File: config.mk
export PLATFORM = ihp-sg13g2
export DESIGN_NAME = bus_timer3
export DESIGN_NICKNAME = d
export VERILOG_FILES = /design/src/rtl/bus_timer3_pkg.sv /design/src/rtl/timer_channel.sv /design/src/rtl/bus_timer3.sv
export SDC_FILE = /design/constraint.sdc
export NUM_CORES = 1
export LEC_CHECK = 0
export ABC_AREA = 1
export BUFFER_PORTS_ARGS = -buffer_cell sg13g2_buf_4
export CORE_ASPECT_RATIO = 1.75
export CORE_UTILIZATION = 35
export DETAILED_ROUTE_END_ITERATION = 7
export GPL_TIMING_DRIVEN = 0
export PLACE_DENSITY = 0.54
export RECOVER_POWER = 25
export SLEW_MARGIN = 20
export SYNTH_ARGS = -nofsm -noshare
export SYNTH_HDL_FRONTEND = slang
export SYNTH_SLANG_ARGS = --single-unit
File: constraint.sdc
create_clock -name clk -period 6.6 [get_ports clk]
set_clock_uncertainty 0.05 [all_clocks]
set_input_delay 1.32 -clock clk [delete_from_list [all_inputs] [get_ports clk]]
set_output_delay 1.32 -clock clk [all_outputs]
set_load 0.005 [all_outputs]
File: src/rtl/bus_timer3_pkg.sv
// Shared definitions for the three-channel bus timer: mode encodings,
// channel count and control-register field positions.
package bus_timer3_pkg;

  typedef enum logic [1:0] {
    ONESHOT = 2'b00,
    RATE    = 2'b01,
    SQUARE  = 2'b10,
    HOLD    = 2'b11
  } mode_e;

  localparam int unsigned NUM_CH   = 3;
  localparam int unsigned SEL_LSB  = 0;
  localparam int unsigned SEL_MSB  = 1;
  localparam int unsigned MODE_LSB = 2;
  localparam int unsigned MODE_MSB = 3;
  localparam int unsigned EN_BIT   = 4;

endpackage

File: src/rtl/timer_channel.sv
// One timer channel: 32-bit down-counter with reload, mode and enable,
// producing a one-shot, rate or square-wave output level.
module timer_channel
  import bus_timer3_pkg::*;
(
  input  logic        clk,
  input  logic        rst,
  input  logic        load,
  input  logic [31:0] data,
  input  logic        cfg_we,
  input  mode_e       cfg_mode,
  input  logic        cfg_en,
  output logic [31:0] count,
  output logic        out
);

  logic [31:0] reload;
  mode_e       mode;
  logic        en;
  mode_e       eff_mode;
  logic [31:0] count_nx;
  logic        out_nx;

  // A load wins over a control write and over the tick; when both writes hit
  // this channel together, the freshly written mode decides the load's out level.
  always_comb begin
    count_nx = count;
    out_nx   = out;
    eff_mode = cfg_we ? cfg_mode : mode;
    if (load) begin
      count_nx = data;
      out_nx   = (eff_mode == SQUARE);
    end else if (cfg_we) begin
      out_nx = 1'b0;
    end else if (en) begin
      case (mode)
        ONESHOT: begin
          if (count != '0) count_nx = count - 32'd1;
          else             out_nx   = 1'b1;
        end
        RATE: begin
          if (count <= 32'd1) begin
            count_nx = reload;
            out_nx   = 1'b1;
          end else begin
            count_nx = count - 32'd1;
            out_nx   = 1'b0;
          end
        end
        SQUARE: begin
          if (count <= 32'd1) begin
            count_nx = reload;
            out_nx   = ~out;
          end else begin
            count_nx = count - 32'd1;
          end
        end
        default: ;
      endcase
    end
  end

  always_ff @(posedge clk or posedge rst) begin
    if (rst) begin
      count  <= '0;
      reload <= '0;
      mode   <= ONESHOT;
      en     <= 1'b0;
      out    <= 1'b0;
    end else begin
      count <= count_nx;
      out   <= out_nx;
      if (load) reload <= data;
      if (cfg_we) begin
        mode <= cfg_mode;
        en   <= cfg_en;
      end
    end
  end

endmodule

File: src/rtl/bus_timer3.sv
// Three-channel bus timer: control-register decode, channel select and
// zero-latency read mux over three timer_channel instances.
module bus_timer3
  import bus_timer3_pkg::*;
(
  input  logic        clk,
  input  logic        rst,
  input  logic        counter_we,
  input  logic        ctrl_we,
  input  logic [31:0] Peripheral_in,
  output logic [31:0] counter_out,
  output logic        counter0_out,
  output logic        counter1_out,
  output logic        counter2_out
);

  logic [1:0]  sel;
  logic [1:0]  new_sel;
  logic        ctrl_ok;
  mode_e       new_mode;
  logic        new_en;
  logic [31:0] counts [NUM_CH];
  logic [NUM_CH-1:0] outs;

  assign new_sel  = Peripheral_in[SEL_MSB:SEL_LSB];
  assign new_mode = mode_e'(Peripheral_in[MODE_MSB:MODE_LSB]);
  assign new_en   = Peripheral_in[EN_BIT];
  assign ctrl_ok  = ctrl_we && (new_sel != 2'd3);

  always_ff @(posedge clk or posedge rst) begin
    if (rst)          sel <= '0;
    else if (ctrl_ok) sel <= new_sel;
  end

  // Loads address the pre-write sel; control writes address the new sel.
  for (genvar i = 0; i < NUM_CH; i++) begin : g_ch
    timer_channel u_ch (
      .clk      (clk),
      .rst      (rst),
      .load     (counter_we && (sel == 2'(i))),
      .data     (Peripheral_in),
      .cfg_we   (ctrl_ok && (new_sel == 2'(i))),
      .cfg_mode (new_mode),
      .cfg_en   (new_en),
      .count    (counts[i]),
      .out      (outs[i])
    );
  end

  always_comb begin
    counter_out = '0;
    for (int unsigned i = 0; i < NUM_CH; i++) begin
      if (sel == 2'(i)) counter_out = counts[i];
    end
  end

  assign counter0_out = outs[0];
  assign counter1_out = outs[1];
  assign counter2_out = outs[2];

endmodule

======== After elaboration in Yosys (flattened, before gate mapping) ========
Cells that the tools add are included.
operators by class
  add/sub/neg operators ................... 3
  order comparisons ....................... 3
  equal/unequal tests ..................... 26
  muxes and demuxes ....................... 45
  bitwise gates (word level) .............. 3
  reduce and logical (&&, ||, !) cells .... 36
operators by type and width
  kind                                                                                count
  32-bit two-way mux                                                                  18
  32-bit case mux with 2 select lines                                                 3
  32-bit by 1-bit less-or-equal comparator with 1-bit output (second input constant)  3
  32-bit nonzero test                                                                 3
  32-bit by 1-bit subtractor with 32-bit output (second input constant)               3
  4-bit AND reduction                                                                 6
  1-bit two-way mux                                                                   18
  3-bit nonzero test                                                                  6
  2-bit equality test (second input constant)                                         8
  5-bit nonzero test                                                                  3
  4-bit by 1-bit != test with 1-bit output (second input constant)                    3
  4-bit by 2-bit != test with 1-bit output (second input constant)                    3
  2-bit by 1-bit equality test with 1-bit output (second input constant)              5
  2-bit zero test                                                                     5
  3-bit by 1-bit != test with 1-bit output (second input constant)                    3
  1-bit case mux with 3 select lines                                                  3
  1-bit logical AND                                                                   7
  2-bit two-way mux                                                                   3
  2-bit by 1-bit != test with 1-bit output (second input constant)                    3
  2-bit nonzero test                                                                  3
  2-bit OR reduction                                                                  3
  1-bit NOT                                                                           3
  2-bit != test (second input constant)                                               1
word-level totals
  flip-flop bits (word level) ............. 206
  input bits .............................. 36
  output and inout port bits .............. 35

======== Longest topological paths before layout ========
Gate-level depths: netlist of run 1.
  depth in word-level cells ............... 6
  gate-level depth with buffers ........... 16
  gate-level depth less buffers ........... 13

======== Modules after synthesis ========
Synthesis of run 1 repeated with hierarchy kept, for this count alone.
unflattened totals
  cells, all modules ...................... 1733
  area, all modules ....................... 23630.3 µm²
modules (own cells, without submodules)
  module                            instances  cells an instance  area each (µm²)
  timer_channel (g_ch[0].u_ch ...)  2          524                7237.5
  timer_channel (g_ch[2].u_ch)      1          522                7556.9
  bus_timer3                        1          163                1598.4

======== Least setup slack after synthesis of run 1 ========
OpenSTA, ideal clock, no wires.
  kind .................................... input -> register
  start ................................... input ctrl_we
  end ..................................... register g_ch[0].u_ch.count[17]
  arrival ................................. 2.239 ns
  data required time ...................... 6.432 ns
  path slack .............................. 4.193 ns
  cell stages on the path ................. 10
  cell sequence ........................... inv_1 > nor2_1 > inv_1 > nor2_1 > nor2_1 > a21oi_2 > buf_8 > nor2_2 > nand2b_2 > nand2_2
on the way
  longest elaborated chain between the ends .. 4
ends and longest elaborated chain
  element                                                    line                 RTL
  from (decl)                                                bus_timer3.sv:9      input logic ctrl_we,
  1-bit logical AND                                          bus_timer3.sv:28     assign ctrl_ok = ctrl_we && (new_sel != 2'd3);
  1-bit logical AND                                          bus_timer3.sv:42     .cfg_we (ctrl_ok && (new_sel == 2'(i))),
  2-bit by 1-bit != test with 1-bit output (no source line)  n/a
  4-bit AND reduction (no source line)                       n/a
  to (signal assigned)                                       timer_channel.sv:71  count <= count_nx;
  to (decl)                                                  timer_channel.sv:13  output logic [31:0] count,
No other way between the ends.
A chain may end at the register's enable or synchronous reset.

======== Worst setup path after layout of run 1 ========
  start ................................... input ctrl_we
  end ..................................... register g_ch[0].u_ch.count[15]
The elaborated chain is that of the path after synthesis.

==> results of run 1 <==
## sequential cells by signal, indices dropped and copies added (netlist names)
| name | flops |
|---|---|
| g_ch.u_ch.reload | 96 |
| g_ch.u_ch.mode | 6 |
| g_ch.u_ch.count | 96 |
| g_ch.u_ch.out | 3 |
| g_ch.u_ch.en | 3 |
| sel | 2 |
## kinds of logic after synthesis
| logic type | share of synthesized area |
|---|---|
| AOI/OAI and AO/OA | 0.1273 |
| xor gates and xnor gates | 0.02093 |
| buffers and inverters | 0.06835 |
| DFF | 0.4547 |
| and+or+nand+nor | 0.3287 |
## synth_stat cells
| master | n | area [um2] |
|---|---|---|
| nand3_1 | 191 | 1733 |
| buf_16 | 1 | 45.36 |
| inv_2 | 3 | 21.77 |
| o21ai_1 | 61 | 553.4 |
| xnor2_1 | 24 | 348.4 |
| nor2_2 | 11 | 119.8 |
| a21oi_2 | 34 | 493.5 |
| inv_4 | 1 | 10.89 |
| buf_4 | 7 | 101.6 |
| or2_1 | 2 | 18.14 |
| nand2_2 | 11 | 119.8 |
| nand2b_1 | 51 | 462.7 |
| nand2b_2 | 8 | 116.1 |
| nor2b_2 | 2 | 25.40 |
| buf_8 | 7 | 165.1 |
| nand2_1 | 390 | 2830 |
| nor3_1 | 15 | 136.1 |
| inv_1 | 124 | 675.0 |
| a21o_1 | 75 | 952.6 |
| buf_1 | 46 | 333.8 |
| nor2b_1 | 11 | 99.79 |
| nand4_1 | 4 | 43.55 |
| nand3b_1 | 6 | 76.20 |
| or2_2 | 1 | 10.89 |
| dfrbpq_1 | 206 | 10090 |
| buf_2 | 18 | 163.3 |
| xor2_1 | 8 | 116.1 |
| a21oi_1 | 91 | 825.6 |
| nor2_1 | 207 | 1502 |
## where the power goes
| part | switching (uW) | internal (uW) |
|---|---|---|
| Sequential | 261 | 2300 |
| Combinational | 699 | 589 |
| Clock | 406 | 728 |
| Total | 1370 | 3610 |
## through the flow
| stage | hold WS (ps) | setup TNS [ps] | worst slack, ps |
|---|---|---|---|
| 2_1_floorplan | 219.9 | 0 | 1531 |
| 3_3_place_gp | 233.5 | -33630 | -288.4 |
| 3_5_place_dp | 235.3 | 0 | 3190 |
| 4_1_cts | 244.4 | 0 | 3484 |
| 5_1_grt | 261.2 | 0 | 3239 |
| 6_report | 242.7 | 0 | 3386 |
## worst max-delay path: cells and delay by family
kind	cells	cell delay, ps
buf+inv	6	1040
simple gates	4	580
compound gates	2	350
## layout make-up
class / instances / area, um2 / share of cell area
clock inverters: 1 / 7.258 / 0.0002850
plain buffers: 79 / 792.9 / 0.03114
inverters: 128 / 707.6 / 0.02779
multi-input cells: 1203 / 10580 / 0.4156
repair buffers: 177 / 1785 / 0.07011
clock buffers: 33 / 1497 / 0.05878
flip-flops and latches: 206 / 10090 / 0.3963
## final timing paths
path | endpoint | cells after the start | start | slack [ps]
max | g_ch[0].u_ch.count[15] | 12 | ctrl_we | 3390
min | g_ch[0].u_ch.reload[13] | 2 | g_ch[0].u_ch.reload[13] | 240
max reg2reg | g_ch[0].u_ch.count[15] | 13 | g_ch[0].u_ch.count[4] | 3890
min reg2reg | g_ch[0].u_ch.reload[13] | 2 | g_ch[0].u_ch.reload[13] | 240
max in group asynchronous | g_ch[1].u_ch.count[9] | 7 | rst | 3870
min in group asynchronous | g_ch[2].u_ch.mode[1] | 4 | rst | 1840
## routing by layer
layer | routed length, um | vias to the layer above | global-route usage
Metal4 | 5511 | 2 | 0.01485
Metal3 | 23870 | 512 | 0.1314
Metal5 | 0 | - | 0
Metal1 | - | 5824 | -
Metal2 | 33920 | 5625 | 0.2672
==> impl_metrics.tcl, run 1 <==
set metrics [dict create \
    grt_start_max_net_pins 9 \
    maxSlewViolCount 0 \
    placed_cell_area_mm2 0.02398 \
    cp.required_ps 6690 \
    post_cts.resized_instances 0 \
    max-slew-margin-rel 0.7821 \
    dieWidth_um 225.3 \
    grt_total_usage 0.09942 \
    fin_util 0.4074 \
    port-buffer-count 70 \
    crit_slowest_cell "nor2_1" \
    holdCritPathClass "flip-flop to flip-flop" \
    initial_core_util 0.3550 \
    via_count_of_the_first_global_routing_pass 11470 \
    syn_area_mm2 0.02219 \
    nNetsFinal 1862 \
    cpPeakStageDelay_ps 330 \
    power_density_mw_per_mm2 195.6 \
    outcome "finished, final reports clean" \
    grt_first_pass_wirelength_um 90480 \
    maximum_root_to_sink_buffer_count 3 \
    p_total_uw 4981 \
    total_die_area_mm2 0.08295 \
    cts-htree-levels 2 \
    layout.cells.most_common "nand2_1" \
    gp_congestion 0.4744 \
    totalWireLength_um 63300 \
    tap-cell-count 0 \
    ys_seq_elements 206 \
    critical_path_class "input pin to flip-flop" \
    clk_pin_slew_worst_paths_ps 30 \
    diodes 0 \
    mostFrequentLayoutCells "nand2_1, nor2_1, dfrbpq_1, nand3_1, buf_1" \
    viasPerCell 6.548 \
    cts_num_sinks 206 \
    post_synth_num_cell_types 29 \
    dp.cells 1793 \
    setup_viol 0 \
    boundaryPins 71 \
    cts_root_buffer "buf_16" \
    cts_tree "built" \
    post_synth_inst_count 1616 \
    ys.warnings.count 1 \
    route.detailed.drc 0 \
    cts_buffers 31 \
    yosysSeqAreaShare 0.4547 \
    coreArea_mm2 0.06251 \
    post_layout_nonfiller_instances 1827 \
    cts_hold_buffers 0 \
    avgRoutedWirePerCell_um 34.65 \
    final.fill_count 4006 \
    drt_first_iter_violations 850 \
    die_height_um 368.1 \
    min_period_over_period 0.4870 \
    crit_arrival_ps 3310 \
    post-route-cell-area_mm2 0.02547 \
    synth.avg_cell_area_um2 13.73 \
    overflow 0 \
    worst_path_cell_chain "dlygate4sd2_1, inv_1, nor2_1, inv_1, nor2_1, buf_1, nor2_1, a21oi_2, buf_8, buf_1, a21oi_2, nand2_2" \
    drt_pre_antenna_iters 5 \
    area_growth_pct 14.75 \
    hpwlAfterDp_um 52120 \
    unrepaired_setup_endpoints_after_global_routing "no" \
    dr_total_vias 11960 \
    postCtsSetupBuffers 0 \
    number_of_nets_in_the_synthesized_netlist 1652 \
    placement_row_count 87 \
    clock_latency_ps 260 \
    endpoint_kind "flip-flop" \
    fraction_of_final_layout_cells_sized_beyond_drive_strength_1 0.1100 \
    maxClockFrequency_mhz 311.1 \
    timing.critical_path.fanout_max 8 \
    leakage_uw 2.439 \
    antenna_found_initial 0 \
    layout_min_cycle_time_ps 3214 \
    critical_path.most_common_cell "nor2_1" \
    worst_vdd_ir_mv 3.874 \
    ant_nets 0 \
    report.final.hold_viol_count 0 \
    fanout_violations 0 \
    timing_worst_slew_pin_value_ps 546.3 \
    max-cap-violations 0 \
    cp-start-kind "input pin" \
]
Note: power is estimated with default switching activity, not from simulation.
==> inputs of run 2 (changes only) <==
--- a/config.mk
+++ b/config.mk
@@ -5,7 +5,7 @@
 export SDC_FILE = /design/constraint.sdc
 export NUM_CORES = 1
 export LEC_CHECK = 0
-export ABC_AREA = 1
+export ABC_AREA = 0
 export BUFFER_PORTS_ARGS = -buffer_cell sg13g2_buf_4
 export CORE_ASPECT_RATIO = 1.75
 export CORE_UTILIZATION = 35
==> constraint.sdc (replaced) <==
create_clock -name clk -period 3.1 [get_ports clk]
set_clock_uncertainty 0.05 [all_clocks]
set_input_delay 0.62 -clock clk [delete_from_list [all_inputs] [get_ports clk]]
set_output_delay 0.62 -clock clk [all_outputs]
set_load 0.005 [all_outputs]
==> impl_metrics.tcl, run 2 <==
set metrics [dict create \
    cp.required_ps 2430 \
    worst_path_cell_chain "buf_1, buf_1, buf_1, buf_1, buf_1, a21oi_1, o21ai_1, buf_4" \
    cts_hold_buffers 0 \
    finalWorstSetupSlack_ps 491.7 \
    critical_path_class "flip-flop to primary output" \
    post_synth_mux_area_share 0.08394 \
    synth.most_common_cell "o21ai_1" \
    endpoint_kind "primary output" \
    antenna_found_initial 0 \
    crit_arrival_ps 1940 \
    post_layout_nonfiller_instances 1535 \
    hold-worst-slack_ps 257.6 \
    maxClockFrequency_mhz 383.4 \
    hold_path_startpoint "g_ch[1].u_ch.reload[4]" \
    power.switching_uw 3011 \
    min_path_cells 2 \
    post_cts.resized_instances 0 \
    placed_cell_area_mm2 0.02367 \
    cp-start-kind "flip-flop" \
    netlist.area_leader.share 0.4533 \
    worst_flop_to_flop_path_endpoint "g_ch[1].u_ch.count[3]" \
    postCtsSetupBuffers 0 \
    post-route-cell-area_mm2 0.02515 \
    layout.cells.most_common "o21ai_1" \
    port-buffer-count 39 \
    leakage_uw 2.491 \
    maximum_root_to_sink_buffer_count 3 \
    outcome "finished, final reports clean" \
    switching_share 0.2756 \
    synth-main-ff-cell "dfrbpq_1" \
    post_synth_inst_count 1347 \
    drt_pre_antenna_iters 5 \
    setup.reg_to_reg.worst_slack_ps 690 \
    avgRoutedWirePerCell_um 39.56 \
    synth.cells.most_frequent "o21ai_1, dfrbpq_1, mux2_1, a22oi_1, buf_1" \
    cts_buffers 31 \
    syn_area_mm2 0.02227 \
    clock_latency_ps 250 \
    critical_path.most_common_cell "buf_1" \
    dr_total_vias 11120 \
    mostFrequentLayoutCells "o21ai_1, buf_1, dfrbpq_1, mux2_1, a22oi_1" \
    dp.cells 1501 \
    yosys.area_share.simple 0.1576 \
    power_density_mw_per_mm2 434.4 \
    unrepaired_setup_endpoints_after_global_routing "no" \
    timing_worst_slew_pin_value_ps 505.0 \
    worst-r2r-cell-count 11 \
    largest_family_of_logic_cells_by_synthesized_area "compound AO/OA/AOI/OAI gates" \
    synth_compound_gate_area_share 0.1806 \
    clk_pin_slew_worst_paths_ps 30 \
    wl_metal2_um 32660 \
    totalWireLength_um 60720 \
    cts_tree "built" \
    combinational_power_share 0.284 \
    placement_row_count 87 \
    area_growth_pct 12.94 \
    power.share.clock 0.219 \
    cpPeakStageDelay_ps 240 \
    via_count_of_the_first_global_routing_pass 10970 \
    diodes 0 \
    timing.critical_path.fanout_max 8 \
    hold_path_end "g_ch[1].u_ch.reload[4]" \
    r2r_startpoint "g_ch[1].u_ch.count[0]" \
    route.detailed.drc 0 \
    nNetsFinal 1570 \
    overflow 0 \
    grt_first_pass_wirelength_um 87910 \
    coreArea_mm2 0.06251 \
    dieWidth_um 225.7 \
    power.internal_uw 7911 \
    final.fill_count 3903 \
    synthXorXnorAreaFrac 0.02478 \
    gp_congestion 0.5101 \
    total_die_area_mm2 0.08319 \
    hpwlAfterDp_um 48170 \
    yosysSeqAreaShare 0.4533 \
    boundaryPins 71 \
    fanout_violations 0 \
    fraction_of_final_layout_cells_sized_beyond_drive_strength_1 0.09707 \
    regArea_mm2 0.01009 \
    critical_path_depth 8 \
    multi_input_area_mm2 0.009954 \
    min_period_over_period 0.8414 \
    biggestRegsByFlops "g_ch.u_ch.count (96), g_ch.u_ch.reload (96), g_ch.u_ch.mode (6)" \
    cts_root_buffer "buf_16" \
    synth_largest_area_cell "dfrbpq_1" \
    maxSlewViolCount 0 \
    cts_num_sinks 206 \
    dpl_worst_slack_ps 508.0 \
    yosys-top-cells-area "dfrbpq_1, o21ai_1, mux2_1" \
    power.sequential.fraction 0.497 \
    grt_start_max_net_pins 9 \
    number_of_nets_in_the_synthesized_netlist 1383 \
    viasPerCell 7.246 \
    cts-htree-levels 2 \
    tap-cell-count 0 \
    grt_total_usage 0.09504 \
    die_height_um 368.7 \
    max-cap-violations 0 \
    report.final.hold_viol_count 0 \
    ys_seq_elements 206 \
    holdCritPathClass "flip-flop to flip-flop" \
    dr_wl_metal4_um 4070 \
    drt_first_iter_violations 763 \
    synth.avg_cell_area_um2 16.53 \
    ant_nets 0 \
    detail_route_metal3_wl_um 23970 \
    ys.warnings.count 1 \
    cp_top_family "buffers and inverters" \
    setup_viol 0 \
    post_synth_num_cell_types 34 \
    crit_slowest_cell "o21ai_1" \
    critPathBufInv 6 \
    initial_core_util 0.3562 \
    worst_vdd_ir_mv 13.83 \
    max-slew-margin-rel 0.7986 \
    layout_min_cycle_time_ps 2608 \
]
## run 2: final cells by class
class | instances | area share
plain buffers | 166 | 0.08110
clock buffers | 33 | 0.05952
clock inverters | 1 | 0.0002886
inverters | 30 | 0.006566
multi-input cells | 945 | 0.3958
flip-flops and latches | 206 | 0.4013
repair buffers | 154 | 0.05541
## run 2: metrics by stage
step                      utilization  TNS, ps  power, uW
after global routing           0.4023        0      11420
after CTS                      0.4027        0      10920
after detailed placement       0.3786        0       8536
final                          0.4023        0      10920
after floorplan                     -        0       7443
after global placement         0.3653   -90400       8442
## run 2: routing by layer
metal   vias up  part of all wire  track usage
Metal1     5294                 -            -
Metal2     5359              0.54       0.2567
Metal3      467              0.39       0.1298
Metal4        2             0.067     0.007580
Metal5        -           0.00020            0
## run 2: cells by family after synthesis
group           count (synthesis)
simple gates                  384
flops                         206
xor+xnor                       38
mux                           103
compound gates                420
buf+inv                       196
## run 2: worst max path at each step
stage / start / endpoint / slack [ps]
floorplan: rst / g_ch[0].u_ch.count[0] / 450
global placement: rst / g_ch[2].u_ch.out / -560
detailed placement: Peripheral_in[0] / g_ch[0].u_ch.count[0] / 510
CTS: sel[0] / counter_out[1] / 500
global route: sel[0] / counter_out[1] / 320
finish: sel[0] / counter_out[1] / 490
## run 2: tightest hold or removal path, cell delays in order (launching register included)
cell      delay, ps
dfrbpq_1        190
nand2_1          40
o21ai_1          40
## run 2: power by group through the flow
stage	registers [uW]	logic, uW	clock network (uW)
after global routing	5510	3430	2490
after detailed placement	5450	3090	0
after CTS	5430	3100	2390
after floorplan	5280	2170	0
after global placement	5470	2970	0
final	5430	3110	2390
==> inputs of run 3 (changes only) <==
==> constraint.sdc (replaced) <==
create_clock -name clk -period 2.6 [get_ports clk]
set_clock_uncertainty 0.05 [all_clocks]
set_input_delay 0.52 -clock clk [delete_from_list [all_inputs] [get_ports clk]]
set_output_delay 0.52 -clock clk [all_outputs]
set_load 0.005 [all_outputs]
==> impl_metrics.tcl, run 3 (synthesis gave the netlist of run 2 again) <==
set metrics [dict create \
    maxSlewViolCount 0 \
    die_height_um 368.7 \
    mostFrequentLayoutCells "o21ai_1, buf_1, dfrbpq_1, mux2_1, a22oi_1" \
    biggestRegsByFlops "g_ch.u_ch.count (96), g_ch.u_ch.reload (96), g_ch.u_ch.mode (6)" \
    endpoint_kind "primary output" \
    hold_path_end "g_ch[1].u_ch.reload[4]" \
    timing_worst_slew_pin_value_ps 507.2 \
    report.final.hold_viol_count 0 \
    fraction_of_final_layout_cells_sized_beyond_drive_strength_1 0.09883 \
    holdCritPathClass "flip-flop to flip-flop" \
    maximum_root_to_sink_buffer_count 3 \
    boundaryPins 71 \
    cts_root_buffer "buf_16" \
    via_count_of_the_first_global_routing_pass 10970 \
    r2r_startpoint "g_ch[0].u_ch.count[0]" \
    unrepaired_setup_endpoints_after_global_routing "no" \
    dpl_worst_slack_ps 108.0 \
    max-slew-margin-rel 0.7977 \
    gp_congestion 0.5101 \
    cts_tree "built" \
    detail_route_metal3_wl_um 23960 \
    power_density_mw_per_mm2 517.7 \
    area_growth_pct 13.09 \
    min_path_cells 2 \
    critical_path_class "flip-flop to primary output" \
    coreArea_mm2 0.06251 \
    initial_core_util 0.3562 \
    dr_wl_metal4_um 3689 \
    crit_arrival_ps 1840 \
    cp.required_ps 2030 \
    fin_util 0.4028 \
    outcome "finished, final reports clean" \
    maxClockFrequency_mhz 414.8 \
    layout_min_cycle_time_ps 2411 \
    drt_first_iter_violations 798 \
    total_die_area_mm2 0.08319 \
    clk_pin_slew_worst_paths_ps 30 \
    worst-r2r-cell-count 12 \
    dieWidth_um 225.7 \
    cts_buffers 31 \
    placement_row_count 87 \
    dr_total_vias 11130 \
    setup_viol 0 \
    overflow 0 \
    grt_start_max_net_pins 9 \
    cp-start-kind "flip-flop" \
    worst_vdd_ir_mv 16.60 \
    ant_nets 0 \
    timing.critical_path.fanout_max 8 \
    min_period_over_period 0.9272 \
    wl_metal2_um 33090 \
    diodes 0 \
    hpwlAfterDp_um 48170 \
    cts_hold_buffers 0 \
    totalWireLength_um 60740 \
    cts-htree-levels 2 \
    fanout_violations 0 \
    viasPerCell 7.233 \
    cts_num_sinks 206 \
    route.detailed.drc 0 \
    worst_flop_to_flop_path_endpoint "g_ch[0].u_ch.count[0]" \
    tap-cell-count 0 \
    clock_latency_ps 250 \
    antenna_found_initial 0 \
    drt_pre_antenna_iters 5 \
    grt_total_usage 0.09504 \
    hold_path_startpoint "g_ch[1].u_ch.reload[4]" \
    leakage_uw 2.490 \
    port-buffer-count 39 \
    avgRoutedWirePerCell_um 39.49 \
    layout.cells.most_common "o21ai_1" \
    nNetsFinal 1573 \
    highest_layer "Metal4" \
    max-cap-violations 0 \
    finalWorstSetupSlack_ps 189.4 \
    grt_first_pass_wirelength_um 87910 \
    setup.reg_to_reg.worst_slack_ps 270 \
]
==> run 3: cell types whose count changed in the layout (fill, tap and decap cells not counted) <==
cell,previous run,this run
buf_4,35,36
buf_2,27,29
==> run 3: layout make-up <==
type | count | area (um2)
sequential | 206 | 10090
inverter | 30 | 165.1
multi-input combinational | 945 | 9954
buffer | 166 | 2039
clock buffer | 33 | 1497
clock inverter | 1 | 7.258
timing repair buffer | 157 | 1426
fill | 3900 | 37330
==> run 3: critical path, stage by stage, from the launching register on <==
cell and delay (ps):
dfrbpq_1 160, buf_1 170, buf_1 130, buf_1 200, buf_1 190, buf_2 180
a21oi_1 170, o21ai_1 230, buf_4 160
==> run 3: worst max path at each step <==
stage | slack [ps] | depth (start not counted) | to | from
after global placement | -960 | 2 | g_ch[2].u_ch.out | rst
after detailed placement | 110 | 13 | g_ch[0].u_ch.count[0] | Peripheral_in[0]
final | 190 | 8 | counter_out[1] | sel[0]
after global routing | 30 | 8 | counter_out[15] | sel[0]
after floorplan | 50 | 1 | g_ch[0].u_ch.count[0] | rst
after CTS | 100 | 8 | counter_out[1] | sel[0]
==> run 3: timing repair <==
item | CTS | global route
setup buffers | 0 | 3
endpoints found under the setup margin | 0 | 21
gates resized for setup | 0 | 1
==> run 3: power by group <==
part / switching, uW / internal [uW]
Sequential: 620 / 5850
Clock: 1000 / 1850
Combinational: 1980 / 1740
Total: 3600 / 9440
==> run 3: through the flow <==
| stage | total power (uW) | hold WS, ps | instance area [um2] | std cells | setup TNS [ps] |
|---|---|---|---|---|---|
| after floorplan | 8874 | 213.3 | 22270 | 1347 | 0 |
| after global routing | 13630 | 271.4 | 25180 | 1538 | 0 |
| after CTS | 13020 | 250.2 | 25170 | 1535 | 0 |
| after global placement | 10070 | 235.2 | 22830 | 1386 | -172800 |
| after detailed placement | 10180 | 242.2 | 23670 | 1501 | 0 |
| final | 13030 | 259.3 | 25180 | 1538 | 0 |
==> run 3: routing by layer <==
layer   track usage  vias up
Metal5            0        -
Metal4     0.007580        0
Metal2       0.2567     5400
Metal3       0.1298      415
Metal1            -     5310
